`src/rtl/load_store_unit.sv`:
```
// Load/store unit: one request in flight, RV32I width formatting, range/illegal-code checks.
// Optional LSU_MISALIGN_TRAP_EN turns misaligned H/W accesses into errors.
module load_store_unit #(
  parameter int unsigned SIZE = 1024
) (
  input  logic        clk,
  input  logic        rst_n,
  input  logic        req_valid,
  output logic        req_ready,
  input  logic        req_we,
  input  logic [2:0]  req_funct3,
  input  logic [31:0] req_addr,
  input  logic [31:0] req_wdata,
  output logic        resp_valid,
  input  logic        resp_ready,
  output logic [31:0] resp_data,
  output logic        resp_err,
  output logic [31:0] mem_rd_addr,
  input  logic [31:0] mem_rd_data,
  output logic [1:0]  mem_wr,
  output logic [31:0] mem_wr_addr,
  output logic [31:0] mem_wr_data
);

  typedef enum logic [1:0] {IDLE, ISSUE, CAPTURE, RESP} state_t;

  state_t      r_state;
  logic        r_we;
  logic [2:0]  r_f3;
  logic        r_err;
  logic [1:0]  r_mem_wr;
  logic [31:0] r_addr;
  logic [31:0] r_wdata;
  logic        r_resp_valid;
  logic        r_resp_err;
  logic [31:0] r_resp_data;

  logic [2:0]  w_nbytes;
  logic [32:0] w_end;
  logic        w_oor;
  logic        w_illegal;
  logic        w_misalign;
  logic        w_err;
  logic [1:0]  w_wr_code;
  logic [31:0] w_fmt;

  always_comb begin
    case (req_funct3[1:0])
      2'b00:   w_nbytes = 3'd1;
      2'b01:   w_nbytes = 3'd2;
      default: w_nbytes = 3'd4;
    endcase
  end

  // 33-bit sum so an address near 2^32 cannot wrap back into range
  assign w_end     = {1'b0, req_addr} + {30'd0, w_nbytes};
  assign w_oor     = w_end > 33'(SIZE);
  assign w_illegal = (req_funct3 == 3'b011) || (req_funct3[2:1] == 2'b11) ||
                     (req_we && req_funct3[2]);

`ifdef LSU_MISALIGN_TRAP_EN
  assign w_misalign = ((req_funct3[1:0] == 2'b01) && req_addr[0]) ||
                      ((req_funct3[1:0] == 2'b10) && (req_addr[1:0] != 2'b00));
`else
  assign w_misalign = 1'b0;
`endif

  assign w_err = w_illegal || w_oor || w_misalign;

  always_comb begin
    w_wr_code = 2'd0;
    if (req_we && !w_err) begin
      case (req_funct3[1:0])
        2'b00:   w_wr_code = 2'd1;
        2'b01:   w_wr_code = 2'd2;
        default: w_wr_code = 2'd3;
      endcase
    end
  end

  always_comb begin
    case (r_f3)
      3'b000:  w_fmt = {{24{mem_rd_data[7]}}, mem_rd_data[7:0]};
      3'b100:  w_fmt = {24'd0, mem_rd_data[7:0]};
      3'b001:  w_fmt = {{16{mem_rd_data[15]}}, mem_rd_data[15:0]};
      3'b101:  w_fmt = {16'd0, mem_rd_data[15:0]};
      default: w_fmt = mem_rd_data;
    endcase
  end

  always_ff @(posedge clk) begin
    if (!rst_n) begin
      r_state      <= IDLE;
      r_we         <= 1'b0;
      r_f3         <= 3'd0;
      r_err        <= 1'b0;
      r_mem_wr     <= 2'd0;
      r_addr       <= 32'd0;
      r_wdata      <= 32'd0;
      r_resp_valid <= 1'b0;
      r_resp_err   <= 1'b0;
      r_resp_data  <= 32'd0;
    end else begin
      case (r_state)
        IDLE: if (req_valid) begin
          r_we     <= req_we;
          r_f3     <= req_funct3;
          r_err    <= w_err;
          r_addr   <= req_addr;
          r_wdata  <= req_wdata;
          r_mem_wr <= w_wr_code;
          r_state  <= ISSUE;
        end
        ISSUE: begin
          r_mem_wr <= 2'd0;
          if (!r_we && !r_err) begin
            r_state <= CAPTURE;
          end else begin
            r_resp_valid <= 1'b1;
            r_resp_err   <= r_err;
            r_resp_data  <= 32'd0;
            r_state      <= RESP;
          end
        end
        CAPTURE: begin
          r_resp_valid <= 1'b1;
          r_resp_err   <= 1'b0;
          r_resp_data  <= w_fmt;
          r_state      <= RESP;
        end
        RESP: if (resp_ready) begin
          r_resp_valid <= 1'b0;
          r_state      <= IDLE;
        end
        default: r_state <= IDLE;
      endcase
    end
  end

  assign req_ready   = rst_n && (r_state == IDLE);
  assign resp_valid  = r_resp_valid;
  assign resp_err    = r_resp_err;
  assign resp_data   = r_resp_data;
  assign mem_rd_addr = r_addr;
  assign mem_wr_addr = r_addr;
  assign mem_wr_data = r_wdata;
  // a store caught in ISSUE by reset must never reach memory
  assign mem_wr      = rst_n ? r_mem_wr : 2'd0;

endmodule

```
`config.mk`:
```
export PLATFORM = asap7
export DESIGN_NAME = load_store_unit
export DESIGN_NICKNAME = d
export VERILOG_FILES = /design/src/rtl/load_store_unit.sv
export SDC_FILE = /design/constraint.sdc
export NUM_CORES = 1
export LEC_CHECK = 0
export BUFFER_PORTS_ARGS = -buffer_cell BUFx2_ASAP7_75t_R
export CORE_MARGIN = 1
export CORE_UTILIZATION = 30
export CORNER = TC
export CTS_CLUSTER_DIAMETER = 8
export DETAILED_ROUTE_END_ITERATION = 8
export PLACE_DENSITY_LB_ADDON = 0.05
export RECOVER_POWER = 50
export SETUP_SLACK_MARGIN = 20.0
export SLEW_MARGIN = 20
export SYNTH_ARGS = -nofsm -noshare
export SYNTH_HDL_FRONTEND = slang
export SYNTH_SLANG_ARGS = --single-unit
```
`constraint.sdc`:
```
# times in ps, capacitances in fF
create_clock -name clk -period 510 [get_ports clk]
set_input_delay 51 -clock clk [delete_from_list [all_inputs] [get_ports clk]]
set_output_delay 51 -clock clk [all_outputs]
set_load 2 [all_outputs]
```
Word-level counts from Yosys, hierarchy flattened
Cells that the tools add are included.
Storage, ports and cells
  bits in registers: 107
  latch bits: 0
  memory bits (writable): 0
  bits in read-only memories: 0
  input bits: 104
  output and inout port bits: 133
  memories kept: 0
Operators by class
  add/subtract/negate cells: 1
  multipliers: 0
  divide/modulo/power cells: 0
  $lt $le $gt $ge: 1
  equal/unequal tests: 12
  shifts and indexed selects: 0
  muxes and demuxes: 18
  bitwise operators: 0
  reduce and logical (&&, ||, !) cells: 21
Operator list (count)
  case mux 32 bit (4 select lines): 1
  case mux 32 bit (2 select lines): 1
  adder 32 x 3 -> 33 bit: 1
  greater-than comparator 33 x 11 -> 1 bit, second input constant: 1
  2-to-1 mux 32 bit: 1
  2-to-1 mux 2 bit: 5
  case mux 2 bit (2 select lines): 2
  case mux 2 bit (4 select lines): 1
  AND reduction 2 bit: 4
  == test 2 bit, second input constant: 3
  == test 3 bit, second input constant: 2
  != test 2 bit, second input constant: 3
  case mux 3 bit (2 select lines): 1
  == test 2 x 1 -> 1 bit, second input constant: 2
  logical AND 1 bit: 4
  logical NOT 2 bit: 2
  2-to-1 mux 1 bit: 4
  nonzero test 2 bit: 2
  == test 3 x 1 -> 1 bit, second input constant: 1
  == test 3 x 2 -> 1 bit, second input constant: 1
  logical NOT 1 bit: 3
  logical NOT 3 bit: 1
  logical OR 1 bit: 3
  case mux 1 bit (3 select lines): 1
  other kinds (3): 3

Longest topological paths before layout
Gate-level depths: netlist of run 1.
  depth in word-level cells: 10
  depth in mapped cells: 9
  depth with buffers taken out: 7

Worst setup path before layout of run 1
Ideal clock, no wire load.
  path type: input -> register
  start: input req_addr[12]
  end: register r_mem_wr[0]
  library setup time: 17.1 ps
  data arrival time: 297.1 ps
  slack: 195.8 ps
  stages: 9
  path through: BUFx6f > AND4x1 > OA211x2 > BUFx3 > AND3x1 > XNOR2x1 > AND5x1 > AND4x2 > AO21x2
On the way
  cells in the longest elaborated chain, start to end: 8
RTL lines
  start: declaration: line 12  | input logic [31:0] req_addr,
  adder 32 x 3 -> 33 bit: line 56  | assign w_end = {1'b0, req_addr} + {30'd0, w_nbytes};
  greater-than comparator 33 x 11 -> 1 bit: line 57  | assign w_oor = w_end > 33'(SIZE);
  logical OR 1 bit: line 68  | assign w_err = w_illegal || w_oor || w_misalign;
  logical NOT 1 bit: line 72  | if (req_we && !w_err) begin
  logical AND 1 bit: line 72
  2-to-1 mux 2 bit: line 72
  2-to-1 mux 2 bit: line 105  | IDLE: if (req_valid) begin
  case mux 2 bit (2 select lines): line 104  | case (r_state)
  end signal: assignment: line 111  | r_mem_wr <= w_wr_code;
  end: declaration: line 31  | logic [1:0] r_mem_wr;
No other way between the ends. The select of a mux whose other input is x is not followed.
A chain may end at the register's enable or synchronous reset.

Final worst setup path of run 1
  start: register r_state[1]
  end: register r_wdata[11], in the netlist mem_wr_data[11]
On the way
  cells in the longest elaborated chain, start to end: 2
RTL lines
  start: declaration: line 27  | state_t r_state;
  start signal: assignment: line 93  | r_state <= IDLE;
  start signal: assignment: line 112  | r_state <= ISSUE;
  start signal: assignment: line 117  | r_state <= CAPTURE;
  logical NOT 2 bit: line 104
  AND reduction 2 bit (no line)
  end signal: assignment: line 110  | r_wdata <= req_wdata;
  end: declaration: line 33  | logic [31:0] r_wdata;
No other way between the ends.

==> results of run 1 <==
[cell usage after synthesis, drive strengths merged (16+ instances only)]
cell    count  area share, %
AND2       32            3.4
AND3       25            2.8
AND4       24            3.2
AO21       34            3.7
AO32       24            3.4
BUF        80            7.5
DFFHQN    107             38
INV       112            6.0
OA21       16            2.0
OA211      74             11
OR2        64            6.9
XNOR2      17            3.5
[power breakdown]
| group | total [mW] | switching (mW) | internal (mW) |
|---|---|---|---|
| logic | 0.227 | 0.118 | 0.109 |
| clock network | 0.157 | 0.0922 | 0.0645 |
| registers | 0.303 | 0.0109 | 0.292 |
[cell type report]
type / count / area (µm²) / area share (%)
Clock buffer: 12 / 1.59 / 1.61
Clock inverter: 4 / 0.671 / 0.678
Inverter: 112 / 4.90 / 4.95
Multi-Input combinational cell: 372 / 39.3 / 39.7
Sequential cell: 107 / 31.2 / 31.5
Tap cell: 120 / 3.50 / 3.54
Timing Repair Buffer: 242 / 17.8 / 18.0
[state kept, by name, summed over array words and instances, names as in the netlist]
signal and count:
r_we 1, r_err 1, r_f3 3, resp_valid 1, r_state 2, mem_wr_data 32, mem_rd_addr 32, resp_err 1
r_mem_wr 2, resp_data 32
[metal layers]
layer  GRT usage (%)  part of all wire (%)
M7                 0                     0
M4              3.22                   9.1
M5              2.86                   5.7
M3              14.7                    46
M2              16.1                    39
M6                 0                     0
[worst paths after layout]
kind / startpoint / end / slack [ps] / depth (start not counted)
max: r_state[1]$_SDFFE_PN0P_ / mem_wr_data[11]$_SDFFE_PN0P_ / 163 / 5
min: req_we / r_we$_SDFFE_PN0P_ / 15 / 2
max reg2reg: r_state[1]$_SDFFE_PN0P_ / mem_wr_data[11]$_SDFFE_PN0P_ / 163 / 5
min reg2reg: resp_data[11]$_SDFFE_PN0P_ / resp_data[11]$_SDFFE_PN0P_ / 69 / 2
[stage by stage]
step	setup slack (ps)	instances	util, %	hold WS [ps]
final	163	969	37.2	15.0
after global routing	149	969	37.2	11.4
after CTS	169	969	37.2	12.7
after detailed placement	157	953	36.4	69.5
after global placement	159	953	36.4	69.4
after floorplan	196	671	-	67.8
[logic make-up (layout without fill, tap and decap cells)]
group	count (synthesis)	count (layout)
AOI/OAI and AO/OA	165	165
DFF	107	107
xor gates and xnor gates	17	17
buffers and inverters	192	370
and+or+nand+nor	190	190
==> metrics.md, run 1 <==
| Metric | Value |
|---|---|
| Routed vias/inst | 6.66 |
| Number of hold buffers added after CTS | 0 |
| Antenna diode count | 0 |
| CTS Buffer Depth | 2 |
| Global-route wire length before repair | 3.28 mm |
| CTS clk-pin slew, worst paths | 33 ps |
| Initial DRC count | between 100 and 150 |
| Nets | between 900 and 1k |
| IO Port Bufs | 236 |
| Postcts setup bufs | 0 |
| Slowest library cell on the worst path | DFFHQNx1 |
| Simple-Gate Fraction of Synth Area | 22.4% |
| XOR/XNOR Fraction of Synth Area | 3.45% |
| Slew Limit Fails | 0 |
| Clk Tree Root Cell | BUFx4 |
| Final Setup Violations | 0 |
| Adder-cell area share of the yosys netlist | 0% |
| Clock Skew | between 4 and 5 ps |
| Largest stage delay on the critical path | between 80 and 90 ps |
| Cell count after synthesis | roughly 670 |
| Ys Warns | 1 |
| Sequential share of the synthesized area | 38.3% |
| Post-route antenna net violation count | 0 |
| Net count after synthesis | 775 |
| Design area | around 99 µm² |
| Final hold vios | 0 |
| Peak Freq | 2890 MHz |
| # resized after CTS | 0 |
| I/O Pins | 237 |
| TNS Setup | 0 ps |
| Worst min-delay path class | input pin to register |
| Startpoint Class | register |
| Pwr per Cell Area | 6950 mW/mm² |
| Outcome | complete, no violations |
| RSZ-0062 raised after global routing | false |
| Largest net degree at the start of global routing | 72 |
| Worst skew pair latency | about 70 ps |
| Synthesized cell area | 81.5 µm² |
| TritonCTS clock tree | built |
| Routed wl M4 | about 200 µm |
| Routed len/inst | 2.26 µm |
| Main flop type after synthesis | DFFHQNx1 |
| Htree depth | 3 |
| Via Count | about 6.5k |
| WL final | 2.19 mm |
| Fillers | 1,421 |
| Largest fanout on the critical path | 58 |
| FP Rows | 60 |
| Leakage | 89.8 nW |
| CTS sink cnt | between 100 and 150 |
| Syn_area_per_cell | roughly 0.12 µm² |
| DRC errors left | 0 |
| M2 wire length | 864 µm |
| Commonest non-fill, non-tap cell in the layout | BUFx2 |
| Die height | 18.5 µm |
| Netlist cell types | 33 |
| Total Routing Usage GR | about 7.5% |
| TritonRoute pass-1 iters | 4 |
| Die area | 341 µm² |
| Rel. slew slack | 33.8% |
| Top delay family on crit path | simple AND/OR/NAND/NOR gates |
| VDD IR-drop max | 1.90 mV |
| Largest family of logic cells by synthesized area | simple AND/OR/NAND/NOR gates |
| Layout area overhead | 21.5% |
| Type of the worst setup path | register to register |
| Max Cap Violations | 0 |
| Compound-Gate Fraction of Synth Area | 22.3% |
| Placeable core area | 266 µm² |
| Die W | roughly 18 µm |
| Ys async rst share | 0% |
| GRT overflow | 0 |
| Pwr Total | 688 µW |
| Worst EP arrival | 412 ps |
| Worst-margin pin slew | 212 ps |
| Area after DPL | ~97 µm² |
| Final period utilization | between 60% and 70% |
| Vias in the first global route | 6,240 |
| CTS Buf Count | 9 |
| RePlAce Congestion | 0.544 |
| HPWL Detailed | 1.63 mm |
| Most frequent cells in the layout | BUFx2 (236), INVx1 (112), DFFHQNx1 (107) |
| Share of cells above drive strength 1 | 55.7% |
| Yosys reg bits | 107 |
| Minimum period implied by the final worst setup slack | 347 ps |
| Worst path bufs/invs | 2 |
| Crit end category | register |
| Initial Utilization | between 30% and 40% |
| Crit-path cells | INVx1 > OR3x1 > BUFx6f > OR2x2 > OA211x2 |
| CP required | between 500 and 600 ps |
| M3 wire length | 999 µm |
Power figures use the tool's default switching activity.
==> run 2, diff against run 1 <==
==> constraint.sdc (replaced) <==
# times in ps, capacitances in fF
create_clock -name clk -period 351 [get_ports clk]
set_input_delay 35.1 -clock clk [delete_from_list [all_inputs] [get_ports clk]]
set_output_delay 35.1 -clock clk [all_outputs]
set_load 2 [all_outputs]
==> metrics.md, run 2 (same netlist as run 1, synthesis figures left out) <==
| Metric | Value |
|---|---|
| Layout area overhead | 22.8% |
| Crit-path cells | INVx1 > AOI211x1 > NOR2x1 > AO32x1 > AND2x2 |
| M3 wire length | 1.01 mm |
| Die height | 18.5 µm |
| TritonCTS clock tree | built |
| M3 GRT Util | 15.0% |
| M4 Track Usage GR | 3.32% |
| RePlAce Congestion | 0.560 |
| Total Routing Usage GR | 7.61% |
| Global-route wire length before repair | 3.33 mm |
| Worst min-delay path class | input pin to register |
| Cells on worst reg2reg path | 5 |
| Worst path bufs/invs | 1 |
| WL final | 2.21 mm |
| Pwr Total | 1.01 mW |
| Commonest non-fill, non-tap cell in the layout | BUFx2 |
| Worst-margin pin slew | 155 ps |
| Routed len/inst | 2.25 µm |
| FF-to-FF End | resp_data[26]$_SDFFE_PN0P_ |
| TNS Setup | 0 ps |
| CP required | roughly 410 ps |
| Die area | 341 µm² |
| DRC errors left | 0 |
| Routed wl M4 | 210 µm |
| Worst r2r src | r_state[1]$_SDFFE_PN0P_ |
| GRT busiest layer | M2 |
| Vias in the first global route | 6,477 |
| M2 Use GR | ~16% |
| Crit path capture | resp_data[26]$_SDFFE_PN0P_ |
| VDD IR-drop max | a little over 3 mV |
| Pre-CTS setup slack | ~13 ps |
| Antenna diode count | 0 |
| Crit end category | register |
| GRT overflow | 0 |
| Hold path startpoint | mem_rd_data[6] |
| Worst skew pair latency | 68 ps |
| FP Rows | 60 |
| Minimum period implied by the final worst setup slack | 308 ps |
| Final period utilization | 87.6% |
| Post-Route Utilization | 37.6% |
| Type of the worst setup path | register to register |
| Startpoint Class | register |
| IO Port Bufs | 236 |
| I/O Pins | between 200 and 250 |
| RSZ-0062 raised after global routing | false |
| Clk Tree Root Cell | BUFx4 |
| Peak Freq | 3250 MHz |
| Area after DPL | 97.3 µm² |
| Most frequent cells in the layout | BUFx2 (242), INVx1 (112), DFFHQNx1 (107) |
| Top delay family on crit path | simple AND/OR/NAND/NOR gates |
| Die W | 18.5 µm |
| Final hold vios | 0 |
| Routed vias/inst | 6.75 |
| Max Cap Violations | 0 |
| Largest fanout on the critical path | 25 |
| HPWL Detailed | 1.66 mm |
| Worst EP arrival | roughly 360 ps |
| M2 wire length | around 860 µm |
| Via Count | 6,625 |
| CTS clk-pin slew, worst paths | 31 ps |
| Initial Utilization | 30.6% |
| R2R setup slack | 43 ps |
| # resized after CTS | 0 |
| Largest stage delay on the critical path | just under 80 ps |
| Final Setup Violations | 0 |
| Htree depth | 3 |
| Share of cells above drive strength 1 | 56.4% |
| CTS Buf Count | 9 |
| CTS sink cnt | 107 |
| Worst path depth | 5 |
| TritonRoute pass-1 iters | 4 |
| Leakage | 91.2 nW |
| Outcome | complete, no violations |
| Initial DRC count | between 100 and 150 |
| Slowest library cell on the worst path | NOR2x1 |
| Clock Skew | 4.39 ps |
| Nets | slightly below 1k |
| Slew Limit Fails | 0 |
| Pwr per Cell Area | 10,100 mW/mm² |
| Post-route antenna net violation count | 0 |
| PnR worst setup slack | about 43 ps |
| Largest net degree at the start of global routing | 71 |
| Design area | 100 µm² |
| Placeable core area | 266 µm² |
| CTS Buffer Depth | 2 |
| Rel. slew slack | 51.4% |
| Crit path launch | r_state[1]$_SDFFE_PN0P_ |
run 2: cell types whose count changed in the layout (fill, tap and decap cells not counted), sizes merged:
cell  before  now
BUF      254  267
run 2: area by class of cell:
class / count / area (µm²)
clock inverters: 4 / 0.642
repair buffers: 255 / 18.9
well taps: 120 / 3.50
multi-input cells: 372 / 39.3
clock buffers: 12 / 1.68
inverters: 112 / 4.90
fillers: 1415 / 166
flip-flops and latches: 107 / 31.2
run 2: where the power goes:
part           switching [mW]  internal, mW  total [mW]
clock network           0.132        0.0999       0.232
logic                   0.176         0.162       0.338
registers              0.0131         0.425       0.438
total                   0.321         0.687        1.01
run 2: per-stage QoR:
step	std cells	hold WS, ps
5_1_grt	982	0.148
3_3_place_gp	960	68.8
4_1_cts	980	0.00529
6_report	982	4.61
2_1_floorplan	671	54.5
3_5_place_dp	960	69.7
run 2: worst min-delay path by stage:
stage	to	depth (start not counted)
3_5_place_dp	resp_data[10]$_SDFFE_PN0P_	2
4_1_cts	resp_data[4]$_SDFFE_PN0P_	3
6_report	resp_data[6]$_SDFFE_PN0P_	3
5_1_grt	resp_data[0]$_SDFFE_PN0P_	3
3_3_place_gp	resp_data[11]$_SDFFE_PN0P_	2
2_1_floorplan	r_we$_SDFFE_PN0P_	1
run 2: tightest hold or removal path, stage by stage:
cell and delay, ps:
BUFx2 15, AO32x1 23, AND2x2 18
run 2: routing by layer:
| metal | vias up | part of all wire [%] |
|---|---|---|
| M1 | 2589 | - |
| M2 | 3490 | 39 |
| M3 | 399 | 46 |
| M4 | 145 | 9.5 |
| M5 | 2 | 5.8 |
| M6 | 0 | 0 |
| M7 | - | 0 |
run 2: timing repair:
action / in CTS / in global routing
hold buffers: 4 / 2
hold endpoints to repair: 5 / 2
setup buffers: 0 / 0
setup endpoints to repair: 0 / 0
==> run 3, diff against run 2 <==
--- a/config.mk
+++ b/config.mk
@@ -6,12 +6,12 @@
 export NUM_CORES = 1
 export LEC_CHECK = 0
 export BUFFER_PORTS_ARGS = -buffer_cell BUFx2_ASAP7_75t_R
-export CORE_MARGIN = 1
+export CORE_MARGIN = 1.5
 export CORE_UTILIZATION = 30
 export CORNER = TC
 export CTS_CLUSTER_DIAMETER = 8
 export DETAILED_ROUTE_END_ITERATION = 8
-export PLACE_DENSITY_LB_ADDON = 0.05
+export PLACE_DENSITY = 0.64
 export RECOVER_POWER = 50
 export SETUP_SLACK_MARGIN = 20.0
 export SLEW_MARGIN = 20
==> metrics.md, run 3 (same netlist as run 1, synthesis figures left out) <==
| Metric | Value |
|---|---|
| CTS Buf Count | 9 |
| TritonRoute pass-1 iters | 4 |
| Clk Tree Root Cell | BUFx4 |
| Pre-CTS setup slack | 14.6 ps |
| Htree depth | 3 |
| Worst-margin pin slew | 134 ps |
| Final hold vios | 0 |
| FP Rows | 60 |
| GRT overflow | 0 |
| Via Count | 6,590 |
| Routed vias/inst | approximately 6.7 |
| Initial DRC count | between 150 and 200 |
| Final period utilization | 86.3% |
| DRC errors left | 0 |
| Most frequent cells in the layout | BUFx2 (239), INVx1 (112), DFFHQNx1 (107) |
| Total Routing Usage GR | 6.84% |
| Die W | 19.5 µm |
| Vias in the first global route | 6,053 |
| RePlAce Congestion | 0.551 |
| Minimum period implied by the final worst setup slack | 303 ps |
| Worst Hold Depth | 3 |
| Routed len/inst | 2.28 µm |
| Peak Freq | 3300 MHz |
| Largest fanout on the critical path | 67 |
| Cells on worst reg2reg path | 5 |
| Die height | about 19 µm |
| HPWL Detailed | 1.67 mm |
| Leakage | 91.1 nW |
| CTS sink cnt | between 100 and 150 |
| Global-route wire length before repair | 3.35 mm |
| Post-Route Utilization | 37.6% |
| Die area | 379 µm² |
| M4 Track Usage GR | 3.96% |
| # resized after CTS | 0 |
| Max Cap Violations | 0 |
| M3 wire length | 909 µm |
| Outcome | complete, no violations |
| Crit path capture | mem_wr_data[31]$_SDFFE_PN0P_ |
| Largest net degree at the start of global routing | 78 |
| M2 wire length | 907 µm |
| Startpoint Class | register |
| Clock Skew | 4.33 ps |
| R2R setup slack | 48 ps |
| WL final | 2.23 mm |
| Worst EP arrival | approximately 370 ps |
| Placeable core area | 266 µm² |
| PnR worst setup slack | 48.1 ps |
| Type of the worst setup path | register to register |
| Slew Limit Fails | 0 |
| CP required | 416 ps |
| Final Setup Violations | 0 |
| GRT busiest layer | M2 |
| M2 Use GR | between 15 and 20% |
| CTS clk-pin slew, worst paths | roughly 32 ps |
| Crit end category | register |
| M3 GRT Util | 11.5% |
| Crit path launch | r_state[0]$_SDFFE_PN0P_ |
| CTS Buffer Depth | 2 |
| I/O Pins | around 240 |
| Rel. slew slack | between 50 and 60% |
| Routed wl M4 | 284 µm |
| FF-to-FF End | mem_wr_data[31]$_SDFFE_PN0P_ |
| TritonCTS clock tree | built |
| Antenna diode count | 0 |
| Worst skew pair latency | 67 ps |
| Post-route antenna net violation count | 0 |
| Worst r2r src | r_state[0]$_SDFFE_PN0P_ |
| Worst min-delay path class | input pin to register |
| Pwr per Cell Area | 10,200 mW/mm² |
| Fillers | 1,364 |
| Commonest non-fill, non-tap cell in the layout | BUFx2 |
| RSZ-0062 raised after global routing | false |
| Postcts setup bufs | 0 |
| Initial Utilization | 30.6% |
| Nets | roughly 960 |
| Register area | 31.2 µm² |
| Footprint of the multi-input gates | roughly 39 µm² |
| TNS Setup | 0 ps |
| VDD IR-drop max | 2.81 mV |
| Layout area overhead | 22.7% |
| Share of cells above drive strength 1 | 56.2% |
| IO Port Bufs | 236 |
==> run 3: changes by cell type in the layout (fill, tap and decap cells not counted), sizes merged <==
cell  delta
BUF      -2
INV      -2
==> run 3: how the worst min path moves through the flow <==
stage	start	to	slack, ps
finish	mem_rd_data[2]	resp_data[2]$_SDFFE_PN0P_	5
global placement	resp_data[10]$_SDFFE_PN0P_	resp_data[10]$_SDFFE_PN0P_	69
floorplan	req_we	r_we$_SDFFE_PN0P_	55
global route	mem_rd_data[2]	resp_data[2]$_SDFFE_PN0P_	0.08
detailed placement	resp_data[11]$_SDFFE_PN0P_	resp_data[11]$_SDFFE_PN0P_	70
CTS	mem_rd_data[2]	resp_data[2]$_SDFFE_PN0P_	0.3
==> run 3: repair_timing <==
action	4_1_cts	5_1_grt
hold buffers	0	3
setup endpoints to repair	0	0
hold endpoints to repair	0	3
==> run 3: stage by stage <==
| step | cell area [µm²] | std cells | hold slack (ps) | power [mW] |
|---|---|---|---|---|
| final | 99.9 | 978 | 4.83 | 1.02 |
| after global routing | 99.9 | 978 | 0.0762 | 1.05 |
| after CTS | 99.7 | 975 | 0.337 | 1.03 |
| after detailed placement | 97.3 | 959 | 69.6 | 0.794 |
| after global placement | 97.3 | 959 | 69.2 | 0.794 |
| after floorplan | 81.5 | 671 | 54.5 | 0.701 |
==> run 3: per-layer routing <==
layer	share of wire (%)	up-vias
M1	-	2584
M2	41	3444
M3	41	435
M4	13	127
M5	6.0	0
M6	0	0
M7	0	-
==> run 3: area by class of cell <==
class,instances,share of cell area (%)
repair buffers,251,18.7
multi-input cells,372,39.3
well taps,120,3.50
clock inverters,2,0.423
flip-flops and latches,107,31.2
inverters,112,4.90
clock buffers,14,2.00
==> run 3: power by group <==
group / switching [mW] / total (mW) / internal [mW] / leakage [nW]
logic: 0.174 / 0.336 / 0.162 / 64.2
registers: 0.0149 / 0.440 / 0.425 / 24.0
clock network: 0.128 / 0.241 / 0.113 / 2.95
total: 0.317 / 1.02 / 0.700 / 91.1
==> run 3: worst max-delay path, cell delays in order (launching register included) <==
cell	delay (ps)
DFFHQNx1	98
INVx1	28
OR3x1	36
BUFx6f	35
OR2x2	42
OA211x2	35
